$ cat config.mk
export PLATFORM = ihp-sg13g2
export DESIGN_NAME = round_sat_pipe
export DESIGN_NICKNAME = d
export VERILOG_FILES = /design/src/rtl/round_sat_pkg.sv /design/src/rtl/round_sat_lane.sv /design/src/rtl/round_sat_pipe.sv
export SDC_FILE = /design/constraint.sdc
export NUM_CORES = 1
export LEC_CHECK = 0
export ABC_AREA = 1
export BUFFER_PORTS_ARGS = -buffer_cell sg13g2_buf_2
export CAP_MARGIN = 20
export CELL_PAD_IN_SITES_DETAIL_PLACEMENT = 1
export CELL_PAD_IN_SITES_GLOBAL_PLACEMENT = 1
export CORE_AREA = 20 20 128 131
export CTS_CLUSTER_DIAMETER = 40
export DETAILED_ROUTE_END_ITERATION = 10
export DIE_AREA = 0 0 148 151
export PLACE_DENSITY_LB_ADDON = 0.1
export REMOVE_ABC_BUFFERS = 1
export SYNTH_ARGS = -nofsm -noshare
export SYNTH_HDL_FRONTEND = slang
export SYNTH_HIERARCHICAL = 1
export SYNTH_SLANG_ARGS = --single-unit
$ cat constraint.sdc
create_clock -name clk_i -period 2.9 [get_ports clk_i]
set_input_delay 0.87 -clock clk_i [delete_from_list [all_inputs] [get_ports clk_i]]
set_output_delay 0.87 -clock clk_i [all_outputs]
set_load 0.05 [all_outputs]
$ cat src/rtl/round_sat_pkg.sv
// Shared helpers for the round-and-saturate pipeline: width arithmetic,
// signed clamp limits and the per-beat status record.
package round_sat_pkg;

  // Width of the rounded intermediate: one guard bit above IW-DROP.
  function automatic int rw_of(input int iw, input int drop);
    return iw - drop + 1;
  endfunction

  // Largest signed value representable in ow bits.
  function automatic int smax_of(input int ow);
    return (1 << (ow - 1)) - 1;
  endfunction

  // Smallest signed value representable in ow bits.
  function automatic int smin_of(input int ow);
    return -(1 << (ow - 1));
  endfunction

  // Summary of the beat held in the output stage.
  typedef struct packed {
    logic sat;
    logic valid;
  } beat_status_t;

endpackage

$ cat src/rtl/round_sat_lane.sv
// One channel of round + clamp, purely combinational. The rounding half
// feeds the stage-1 register in the top; the clamp half reads it back.
// Optional: define ROUND_SAT_CONVERGENT_EN for round-half-to-even.
module round_sat_lane
  import round_sat_pkg::*;
#(
  parameter int IW   = 10,
  parameter int OW   = 8,
  parameter int DROP = 1,
  localparam int RW  = rw_of(IW, DROP)
) (
  input  logic [IW-1:0] x,
  output logic [RW-1:0] r,
  input  logic [RW-1:0] r_q,
  output logic [OW-1:0] y,
  output logic          sat
);

  localparam logic signed [RW-1:0] MAXV = RW'(smax_of(OW));
  localparam logic signed [RW-1:0] MINV = RW'(smin_of(OW));

  generate
    if (DROP == 0) begin : g_nodrop
      // No rounding: just sign-extend into the guard bit.
      always_comb r = {x[IW-1], x};
    end else begin : g_drop
      logic signed [IW:0] xe;
      logic signed [IW:0] bias;
      logic signed [IW:0] sum;
      // Add the rounding bias one bit wider than x, then drop the LSBs.
      always_comb begin
        xe = {x[IW-1], x};
`ifdef ROUND_SAT_CONVERGENT_EN
        bias = (IW+1)'((1 << (DROP - 1)) - 1) + (IW+1)'(x[DROP]);
`else
        bias = (IW+1)'(1 << (DROP - 1));
`endif
        sum  = xe + bias;
        r    = sum[IW:DROP];
      end
    end
  endgenerate

  // Clamp the registered rounded value into OW signed bits.
  always_comb begin
    sat = 1'b0;
    y   = r_q[OW-1:0];
    if ($signed(r_q) > MAXV) begin
      sat = 1'b1;
      y   = {1'b0, {(OW-1){1'b1}}};
    end else if ($signed(r_q) < MINV) begin
      sat = 1'b1;
      y   = {1'b1, {(OW-1){1'b0}}};
    end
  end

endmodule

$ cat src/rtl/round_sat_pipe.sv
// Two-stage multi-channel round-and-saturate pipeline with valid/ready
// on both sides, sticky per-channel alarms and a saturating event counter.
// Optional: ROUND_SAT_CONVERGENT_EN selects round-half-to-even in the lanes.
module round_sat_pipe
  import round_sat_pkg::*;
#(
  parameter int CH    = 2,
  parameter int IW    = 10,
  parameter int OW    = 8,
  parameter int DROP  = 1,
  parameter int CNT_W = 16
) (
  input  logic                clk_i,
  input  logic                rst_n_i,
  input  logic [CH*IW-1:0]    x_i,
  input  logic                valid_i,
  output logic                ready_o,
  output logic [CH*OW-1:0]    y_o,
  output logic [CH-1:0]       sat_o,
  output logic                valid_o,
  input  logic                ready_i,
  output logic [CH-1:0]       alarm_o,
  input  logic                alarm_clr_i,
  output logic [CNT_W-1:0]    sat_cnt_o,
  input  logic                cnt_clr_i
);

  localparam int RW = rw_of(IW, DROP);

  logic                s1_valid;
  logic [CH*RW-1:0]    r_d;
  logic [CH*RW-1:0]    r_q;
  logic [CH*OW-1:0]    y_d;
  logic [CH-1:0]       sat_d;
  logic                s1_adv;
  logic                s2_adv;
  logic                out_hs;
  beat_status_t        s2_st;

  for (genvar k = 0; k < CH; k++) begin : g_lane
    round_sat_lane #(
      .IW   (IW),
      .OW   (OW),
      .DROP (DROP)
    ) u_lane (
      .x   (x_i[k*IW +: IW]),
      .r   (r_d[k*RW +: RW]),
      .r_q (r_q[k*RW +: RW]),
      .y   (y_d[k*OW +: OW]),
      .sat (sat_d[k])
    );
  end

  // Advance conditions ripple back from the output; no skid buffer.
  always_comb begin
    s2_adv      = !valid_o || ready_i;
    s1_adv      = !s1_valid || s2_adv;
    ready_o     = s1_adv;
    s2_st.valid = valid_o;
    s2_st.sat   = |sat_o;
    out_hs      = s2_st.valid && ready_i;
  end

  // Stage 1: capture the rounded value of each channel.
  always_ff @(posedge clk_i or negedge rst_n_i) begin
    if (!rst_n_i) begin
      s1_valid <= 1'b0;
      r_q      <= '0;
    end else if (s1_adv) begin
      s1_valid <= valid_i;
      if (valid_i) r_q <= r_d;
    end
  end

  // Stage 2: capture the clamped result; holds while downstream stalls.
  always_ff @(posedge clk_i or negedge rst_n_i) begin
    if (!rst_n_i) begin
      valid_o <= 1'b0;
      y_o     <= '0;
      sat_o   <= '0;
    end else if (s2_adv) begin
      valid_o <= s1_valid;
      if (s1_valid) begin
        y_o   <= y_d;
        sat_o <= sat_d;
      end
    end
  end

  // Sticky alarms: a saturating handshake overrides a concurrent clear.
  always_ff @(posedge clk_i or negedge rst_n_i) begin
    if (!rst_n_i) begin
      alarm_o <= '0;
    end else begin
      alarm_o <= (alarm_clr_i ? '0 : alarm_o) | (out_hs ? sat_o : '0);
    end
  end

  // Saturation event counter: clear wins, sticks at all-ones.
  always_ff @(posedge clk_i or negedge rst_n_i) begin
    if (!rst_n_i) begin
      sat_cnt_o <= '0;
    end else if (cnt_clr_i) begin
      sat_cnt_o <= '0;
    end else if (out_hs && s2_st.sat && (sat_cnt_o != '1)) begin
      sat_cnt_o <= sat_cnt_o + CNT_W'(1);
    end
  end

endmodule

==> results.yml, run 1 <==
setup_path:
  critPathKind: "in2out"
  cp_max_fo: 3
  end_kind: "output port"
  arrival_ns: 1.28
  crit_path_start_kind: "input pin"
  required_ns: 2.03
yosys:
  syn_area_per_cell_um2: 16.7
  synth_cell_types: 20
  synth_cells: 322
  yosysSeqAreaShare: 0.529
  ys_warn_count: 5
  synth_area_mm2: 0.00537
  ys_seq_elements: 58
floorplan:
  die_h_um: 151
  pin_count: 64
  tapCellCount: 0
  rows: 28
  initial_core_util: 0.472
  fp.dieW_um: 148
  core_area_mm2: 0.0114
  die_area_mm2: 0.0223
clocking:
  cts-buffers-inserted: 17
  cts_max_level: 4
  cts_resized: 0
  hold_buffers: 0
  tritoncts: "built"
  cts.sink_count: 58
  clockBufferDepth: 2
  cts_root_buf: "buf_4"
  post_cts.repair.setup_buffers: 0
  clkLatencyLatePin_ns: 0.33
  clk_pin_slew_ns: 0.03
sta:
  slew_viol_final: 0
  period_share: 0.741
  period_needed_ns: 2.15
  slew_headroom: 0.827
  fin_worst_skew_ns: 0.00455
  fmax_mhz: 465
  setup_violations: 0
  drv_fanout: 1
  hold_violations: 0
  fin_setup_tns_ns: 0
  rsz0062_at_grt: "no"
  worst_pin_slew_ns: 0.434
routing:
  routed_wl_um: 9950
  drt_iter0_markers: 79
  drcViolationCount: 0
  dr.pass1.iters: 4
  via_count: 2326
  via_per_inst: 5.60
  detail-route-antenna-nets: 0
  avgRoutedWirePerCell_um: 24.0
power_and_ir_drop:
  pwr_density_cell_mw_per_mm2: 403
  ir_worst_vdd_v: 0.00468
  leakagePower_nw: 312
placement:
  gp_congestion: 0.500
  numPortBuffers: 63
  dp.cells: 392
  dpl.hpwl_um: 8000
grt:
  grtUsageTotal: 0.0637
  grt_overflow: 0
  grt_pass1_vias: 2508
  grt_pass1_wl_um: 15600
  antenna_found_initial: 0
  grt_max_degree: 17
final_layout:
  final_cells: 415
  post-route-util: 0.563
  syn_to_final_growth_pct: 19.3
  drive_above_1_share: 0.222
  antenna_cells: 0
  nets: 437
job:
  cap_viol_max_count: 0
outcome:
  outcome: "complete, but fails checks"
  violations: "fanout limit"
min_path:
  hp-class: "reg2reg"
## path summary, 6_finish.rpt
path                         startpoint       endpoint  slack (ns)  depth (start not counted)
max                             ready_i        ready_o        0.75                          4
min                          alarm_o[0]     alarm_o[0]        0.30                          2
max reg2reg                sat_cnt_o[0]  sat_cnt_o[12]        0.80                         13
min reg2reg                  alarm_o[0]     alarm_o[0]        0.30                          2
max in group asynchronous       rst_n_i        y_o[12]        1.60                          3
min in group asynchronous       rst_n_i  sat_cnt_o[11]        0.78                          1
## worst max-delay path: stages
cell and delay (ns):
buf_2 0.06, inv_1 0.04, nand3_1 0.13, buf_2 0.18
## per-stage QoR
step | setup slack, ns | power [W] | hold WS [ns] | instance area, um^2
after CTS | 0.736 | 0.00261 | 0.310 | 6410
after global placement | 0.741 | 0.00194 | 0.297 | 5990
after global routing | 0.574 | 0.00269 | 0.322 | 6410
after detailed placement | 0.736 | 0.00196 | 0.297 | 5990
after floorplan | 0.700 | 0.00176 | 0.299 | 5270
final | 0.751 | 0.00259 | 0.301 | 6410
## flip-flops by register name, indices dropped and copies added, names as in the netlist
signal     flops
y_o           16
sat_cnt_o     16
alarm_o        2
valid_o        1
sat_o          2
s1_valid       1
r_q           20
## cell usage after synthesis
cell type,count,area (um^2)
nor3_1,14,127
buf_2,1,9.07
nor3_2,7,114
mux2_1,36,653
nand3_1,23,209
nand2b_1,4,36.3
nor4_1,1,10.9
nand4_1,3,32.7
nand2_2,5,54.4
dfrbpq_1,58,2840
nor2b_1,4,36.3
nand2_1,43,312
xnor2_1,4,58.1
buf_1,11,79.8
o21ai_1,20,181
xor2_1,6,87.1
a21oi_1,8,72.6
buf_4,1,14.5
inv_1,47,256
nor2_1,26,189
## metal layers
metal	wire, um	part of all wire	global-route usage
Metal2	5670	0.57	0.168
Metal3	4180	0.42	0.0965
Metal4	93	0.0093	0
Metal5	0	0	0
## cells in the final DEF (no fill, tap or decap), types with 6 or more instances in the layout
cell	n
buf_2	63
dfrbpq_1	58
inv_1	53
nand2_1	43
mux2_1	36
nor2_1	26
nand3_1	23
o21ai_1	20
buf_1	20
buf_8	16
nor3_1	14
a21oi_1	8
nor3_2	7
xor2_1	6
## power breakdown
| group | switching, W | internal (W) | total (W) |
|---|---|---|---|
| registers | 0.0000643 | 0.00130 | 0.00137 |
| logic | 0.000370 | 0.000199 | 0.000569 |
| clock network | 0.000229 | 0.000420 | 0.000650 |
## final cells by class
| cell class | count | area, um^2 |
|---|---|---|
| inverter | 47 | 256 |
| timing repair buffer | 83 | 717 |
| fill | 755 | 4970 |
| sequential | 58 | 2840 |
| clock buffer | 17 | 392 |
| clock inverter | 6 | 32.7 |
| multi-input combinational | 204 | 2170 |
## cell families (layout without fill, tap and decap cells)
family                 after synthesis  in the layout  share of synthesized area
XOR/XNOR                            10             10                     0.0270
AND/OR/NAND/NOR                    130            130                      0.209
flip-flops                          58             58                      0.529
buffers and inverters               60            153                     0.0668
AO/OA/AOI/OAI                       28             28                     0.0473
multiplexers                        36             36                      0.122
No activity file was read; power rests on OpenSTA's default activity.
==> run 2: changes to the inputs <==
--- a/config.mk
+++ b/config.mk
@@ -10,10 +10,10 @@
 export CAP_MARGIN = 20
 export CELL_PAD_IN_SITES_DETAIL_PLACEMENT = 1
 export CELL_PAD_IN_SITES_GLOBAL_PLACEMENT = 1
-export CORE_AREA = 20 20 128 131
+export CORE_AREA = 20 20 132 135
 export CTS_CLUSTER_DIAMETER = 40
 export DETAILED_ROUTE_END_ITERATION = 10
-export DIE_AREA = 0 0 148 151
+export DIE_AREA = 0 0 152 155
 export PLACE_DENSITY_LB_ADDON = 0.1
 export REMOVE_ABC_BUFFERS = 1
 export SYNTH_ARGS = -nofsm -noshare
==> constraint.sdc (replaced) <==
create_clock -name clk_i -period 2.1 [get_ports clk_i]
set_input_delay 0.63 -clock clk_i [delete_from_list [all_inputs] [get_ports clk_i]]
set_output_delay 0.63 -clock clk_i [all_outputs]
set_load 0.05 [all_outputs]
==> run 2 against run 1 <==
  * The run still ends with fanout limit unresolved
  * Critical path depth is 8 higher
  * Sequential cell count is the same
  * Clock skew barely moved
  * Register-to-register slack worse by 0.55 ns
  * Global-route usage decreased by 0.20 points
  * Clock power grew 39%
  * Hold slack better by 0.0084 ns
  * Sequential power is 38% higher
  * Count of clock-buffer cells in the layout did not move
  * Via count increased by 0.30%
  * Critical path type is now reg2reg
  * Critical endpoint is now sat_cnt_o[2]
  * Largest cell class unchanged
==> results.yml, run 2 (synthesis gave the netlist of run 1 again) <==
outcome:
  outcome: "complete, but fails checks"
  violations: "fanout limit"
setup_path:
  end_kind: "flip-flop"
  r2r-start: "sat_cnt_o[0]"
  r2r-end: "sat_cnt_o[2]"
  cpMaxStageDelayCell: "dfrbpq_1"
  cp_max_fo: 8
  r2r_slack_ns: 0.25
  max_stage_delay_ns: 0.23
  critPathKind: "reg2reg"
  arrival_ns: 2.05
  crit_path_start_kind: "flip-flop"
  crit_path_cell_trace: "nand2_2 > nor3_2 > nand4_1 > nor3_2 > nand4_1 > buf_2 > nor3_2 > nand3_1 > nand2_2 > buf_1 > nand3_1 > nand2_1"
  required_ns: 2.31
  cp_common_cell: "nor3_2"
  critPathBufInv: 2
  worstRegToRegCells: 12
  critPathTopFamily: "simple AND/OR/NAND/NOR gates"
grt:
  grt_pass1_vias: 2464
  grt_pass1_wl_um: 16300
  grtUsageTotal: 0.0617
  grt_max_degree: 17
  grt_overflow: 0
  antenna_found_initial: 0
sta:
  slew_viol_final: 0
  period_share: 0.879
  fin_setup_tns_ns: 0
  hold_slack_ns: 0.309
  rsz0062_at_grt: "no"
  slew_headroom: 0.807
  setup_violations: 0
  hold_violations: 0
  drv_fanout: 1
  period_needed_ns: 1.85
  worst_pin_slew_ns: 0.483
  fin_worst_skew_ns: 0.00423
  fmax_mhz: 541
  fin_ws_ns: 0.253
final_layout:
  regMostFlops: "r_q"
  antenna_cells: 0
  reg_top3: "r_q (20), sat_cnt_o (16), y_o (16)"
  syn_to_final_growth_pct: 19.7
  final_common_cell: "buf_2"
  multi_input_area_mm2: 0.00217
  register_area_mm2: 0.00284
  fin_area_mm2: 0.00643
  nets: 439
  final_cell_mix: "66 x buf_2, 58 x dfrbpq_1, 53 x inv_1"
  drive_above_1_share: 0.228
  final_cells: 417
  fillCellCount: 839
  largest_reg_flops: 20
routing:
  wl_metal2_um: 5520
  drt_iter0_markers: 102
  detail-route-antenna-nets: 0
  routed_wl_um: 10200
  dr_wl_metal3_um: 4540
  avgRoutedWirePerCell_um: 24.4
  via_count: 2333
  dr_wl_metal4_um: 133
  via_per_inst: 5.59
  drcViolationCount: 0
  dr.pass1.iters: 4
floorplan:
  core_area_mm2: 0.0123
  pin_count: 64
  initial_core_util: 0.438
  tapCellCount: 0
  fp.dieW_um: 152
  rows: 29
  die_h_um: 155
  die_area_mm2: 0.0236
min_path:
  hp-class: "reg2reg"
  min_to: "sat_cnt_o[15]"
  whs_path_depth: 2
  hold_path.startpoint: "sat_cnt_o[15]"
clocking:
  clk_pin_slew_ns: 0.03
  cts_root_buf: "buf_4"
  cts_max_level: 4
  cts-buffers-inserted: 17
  clockBufferDepth: 2
  tritoncts: "built"
  cts_resized: 0
  cts.sink_count: 58
  clkLatencyLatePin_ns: 0.33
placement:
  place_ws_ns: 0.230
  postPlaceCellArea_mm2: 0.00600
  dp.cells: 393
  dpl.hpwl_um: 7930
  gp_congestion: 0.520
  numPortBuffers: 63
job:
  cap_viol_max_count: 0
power_and_ir_drop:
  ir_worst_vdd_v: 0.00754
  pwr_density_cell_mw_per_mm2: 556
  leakagePower_nw: 361
## run 2: worst register-to-register path: stages, from the launching register on
cell      delay (ns)
dfrbpq_1        0.23
nand2_2         0.09
nor3_2          0.12
nand4_1         0.22
nor3_2          0.18
nand4_1         0.13
buf_2           0.12
nor3_2          0.10
nand3_1         0.13
nand2_2         0.07
buf_1           0.17
nand3_1         0.11
nand2_1         0.05
## run 2: worst max path at each step
stage / start / endpoint / cells after the start
3_3_place_gp: sat_cnt_o[0] / sat_cnt_o[1] / 11
5_1_grt: sat_cnt_o[0] / sat_cnt_o[1] / 12
3_5_place_dp: sat_cnt_o[0] / sat_cnt_o[3] / 11
4_1_cts: sat_cnt_o[0] / sat_cnt_o[2] / 11
6_report: sat_cnt_o[0] / sat_cnt_o[2] / 12
2_1_floorplan: ready_i / r_q[0] / 4
## run 2: where the power goes
group          switching [W]  internal [W]
Clock               0.000325      0.000581
Sequential         0.0000873       0.00180
Combinational       0.000509      0.000276
## run 2: what timing repair did
action | in CTS | in global routing
setup buffers | 0 | 1
endpoints found under the setup margin | 0 | 1
hold buffers | 0 | 0
## run 2: layer usage
metal | share of wire | vias to the layer above | track usage
Metal2 | 0.54 | 1034 | 0.157
Metal1 | - | 1281 | -
Metal4 | 0.013 | 0 | 0
Metal3 | 0.45 | 18 | 0.0976
Metal5 | 0 | - | 0
## run 2: area by class of cell
cell class,count,area share
multi-input combinational,204,0.338
inverter,47,0.0398
clock inverter,6,0.00508
sequential,58,0.442
clock buffer,17,0.0609
timing repair buffer,85,0.115
## run 2: through the flow
| step | total power, W | utilization |
|---|---|---|
| after floorplan | 0.00243 | - |
| after global placement | 0.00269 | 0.489 |
| after detailed placement | 0.00270 | 0.489 |
| after CTS | 0.00362 | 0.524 |
| after global routing | 0.00373 | 0.525 |
| final | 0.00358 | 0.525 |
==> run 3: changes to the inputs <==
--- a/config.mk
+++ b/config.mk
@@ -5,15 +5,14 @@
 export SDC_FILE = /design/constraint.sdc
 export NUM_CORES = 1
 export LEC_CHECK = 0
-export ABC_AREA = 1
 export BUFFER_PORTS_ARGS = -buffer_cell sg13g2_buf_2
 export CAP_MARGIN = 20
 export CELL_PAD_IN_SITES_DETAIL_PLACEMENT = 1
 export CELL_PAD_IN_SITES_GLOBAL_PLACEMENT = 1
-export CORE_AREA = 20 20 132 135
+export CORE_AREA = 18 18 131 134
 export CTS_CLUSTER_DIAMETER = 40
 export DETAILED_ROUTE_END_ITERATION = 10
-export DIE_AREA = 0 0 152 155
+export DIE_AREA = 0 0 149 152
 export PLACE_DENSITY_LB_ADDON = 0.1
 export REMOVE_ABC_BUFFERS = 1
 export SYNTH_ARGS = -nofsm -noshare
==> run 3 against run 2 <==
  * The flow still finishes with violations (fanout limit)
  * Core utilization grew 0.10 points
  * Sequential share of layout area shrank 1.7 points
  * Power shrank 6.7%
  * Hold slack lost 0.0043 ns
  * Register-to-register slack gained 0.59 ns
  * First-iteration DRC count shrank 23%
  * Area after synthesis grew 4.7%
  * Worst setup slack gained 0.15 ns
  * Clock skew is essentially flat
  * Highest routed layer unchanged
==> results.yml, run 3 <==
sta:
  fin_setup_tns_ns: 0
  fmax_mhz: 588
  setup_violations: 0
  fin_worst_skew_ns: 0.00468
  hold_slack_ns: 0.305
  hold_violations: 0
  slew_headroom: 0.877
  drv_fanout: 1
  period_share: 0.810
  worst_pin_slew_ns: 0.308
  rsz0062_at_grt: "no"
  period_needed_ns: 1.70
  slew_viol_final: 0
floorplan:
  rows: 30
  core_area_mm2: 0.0127
  tapCellCount: 0
  fp.dieW_um: 149
  initial_core_util: 0.442
  pin_count: 64
  die_area_mm2: 0.0226
  die_h_um: 152
clocking:
  cts.sink_count: 58
  cts_resized: 0
  post_cts.repair.setup_buffers: 0
  cts-buffers-inserted: 17
  cts_max_level: 4
  clk_pin_slew_ns: 0.03
  clkLatencyLatePin_ns: 0.33
  tritoncts: "built"
  clockBufferDepth: 2
  hold_buffers: 0
  cts_root_buf: "buf_4"
yosys:
  ys_warn_count: 5
  synth_xor_area_frac: 0.0464
  synth_cells: 305
  synth.area.mux_share: 0.155
  synth_ff_type: "dfrbpq_1"
  synth.top_cell.area_share: 0.505
  ys_seq_elements: 58
  synth_comb_area_leader: "simple AND/OR/NAND/NOR gates"
  synth_cell_types: 30
  yosysSeqAreaShare: 0.505
  synth_most_common_cell: "dfrbpq_1"
  synth_area_leaders: "dfrbpq_1 51%, mux2_1 15%, o21ai_1 4.8%"
  synth_area_leader_cell: "dfrbpq_1"
  syn_area_per_cell_um2: 18.4
  synth_compound_area_frac: 0.0916
  synthSimpleGateAreaFrac: 0.164
  synth_common_cells: "58 x dfrbpq_1, 48 x mux2_1, 30 x o21ai_1"
  synth_area_mm2: 0.00563
placement:
  dpl.hpwl_um: 7740
  dp.cells: 378
  numPortBuffers: 63
  gp_congestion: 0.508
setup_path:
  critPathTopFamily: "buffers and inverters"
  crit_path_cell_trace: "buf_2 > nand3b_1 > buf_2"
  max_stage_delay_ns: 0.19
  end_kind: "output port"
  critPathBufInv: 2
  cp_common_cell: "buf_2"
  critPathKind: "in2out"
  required_ns: 1.47
  arrival_ns: 1.07
  crit_path_start_kind: "input pin"
  cp_max_fo: 3
  cpMaxStageDelayCell: "buf_2"
routing:
  drt_iter0_markers: 79
  detail-route-antenna-nets: 0
  avgRoutedWirePerCell_um: 24.2
  dr.pass1.iters: 4
  drcViolationCount: 0
  routed_wl_um: 9720
  via_per_inst: 5.92
  via_count: 2373
outcome:
  violations: "fanout limit"
  outcome: "complete, but fails checks"
final_layout:
  final_cells: 401
  final_cell_mix: "65 x buf_2, 58 x dfrbpq_1, 48 x mux2_1"
  reg_top3: "r_q (20), sat_cnt_o (16), y_o (16)"
  regMostFlops: "r_q"
  final_common_cell: "buf_2"
  drive_above_1_share: 0.229
  syn_to_final_growth_pct: 19.0
  largest_reg_flops: 20
  nets: 423
  antenna_cells: 0
grt:
  grt_max_degree: 17
  grt_pass1_vias: 2631
  antenna_found_initial: 0
  grtUsageTotal: 0.0626
  grt_overflow: 0
  grt_pass1_wl_um: 16000
power_and_ir_drop:
  leakagePower_nw: 384
  pwr_density_cell_mw_per_mm2: 499
  ir_worst_vdd_v: 0.00447
  total_power_w: 0.00334
job:
  cap_viol_max_count: 0
min_path:
  hp-class: "reg2reg"
-- run 3: cell types whose count changed after synthesis, moves of 6 or more --
| cell | delta |
|---|---|
| a21oi_1 | +11 |
| inv_1 | -28 |
| mux2_1 | +12 |
| nand2_1 | -31 |
| nand3_1 | -12 |
| nor2_1 | -6 |
| nor3_1 | -9 |
| o21ai_1 | +10 |
| xnor2_1 | +10 |
-- run 3: layout make-up --
| type | count | area, um^2 |
|---|---|---|
| Fill cell | 829 | 6040 |
| Sequential cell | 58 | 2840 |
| Multi-Input combinational cell | 214 | 2570 |
| Timing Repair Buffer | 87 | 757 |
| Clock buffer | 17 | 392 |
| Inverter | 19 | 103 |
| Clock inverter | 6 | 32.7 |
-- run 3: worst paths after layout --
check | cells past startpoint | startpoint | endpoint | slack [ns]
max | 3 | ready_i | ready_o | 0.40
min | 1 | s1_valid | valid_o | 0.30
max reg2reg | 6 | sat_cnt_o[3] | sat_cnt_o[15] | 0.84
min reg2reg | 1 | s1_valid | valid_o | 0.30
max in group asynchronous | 3 | rst_n_i | alarm_o[0] | 1.09
min in group asynchronous | 1 | rst_n_i | y_o[1] | 0.54
-- run 3: stage by stage --
step	instance area (um^2)	util	worst slack, ns
5_1_grt	6700	0.526	0.364
2_1_floorplan	5510	-	0.148
3_3_place_gp	6270	0.492	0.398
4_1_cts	6700	0.526	0.395
6_report	6700	0.526	0.399
3_5_place_dp	6270	0.492	0.398
-- run 3: kinds of logic (layout without fill, tap and decap cells) --
logic type	Yosys count	count (layout)
compound gates	55	55
xor+xnor	18	18
buf+inv	33	129
flops	58	58
mux	48	48
simple gates	93	93
-- run 3: report_power, final --
group          switching (W)  internal, W
Clock               0.000319     0.000581
Combinational       0.000391     0.000235
Sequential         0.0000862      0.00173
Total               0.000796      0.00254
-- run 3: layer usage --
| metal | global-route usage | vias up | routed length (um) |
|---|---|---|---|
| Metal5 | 0 | - | 0 |
| Metal4 | 0 | 0 | 18 |
| Metal3 | 0.105 | 6 | 4480 |
| Metal2 | 0.149 | 1057 | 5230 |
| Metal1 | - | 1310 | - |
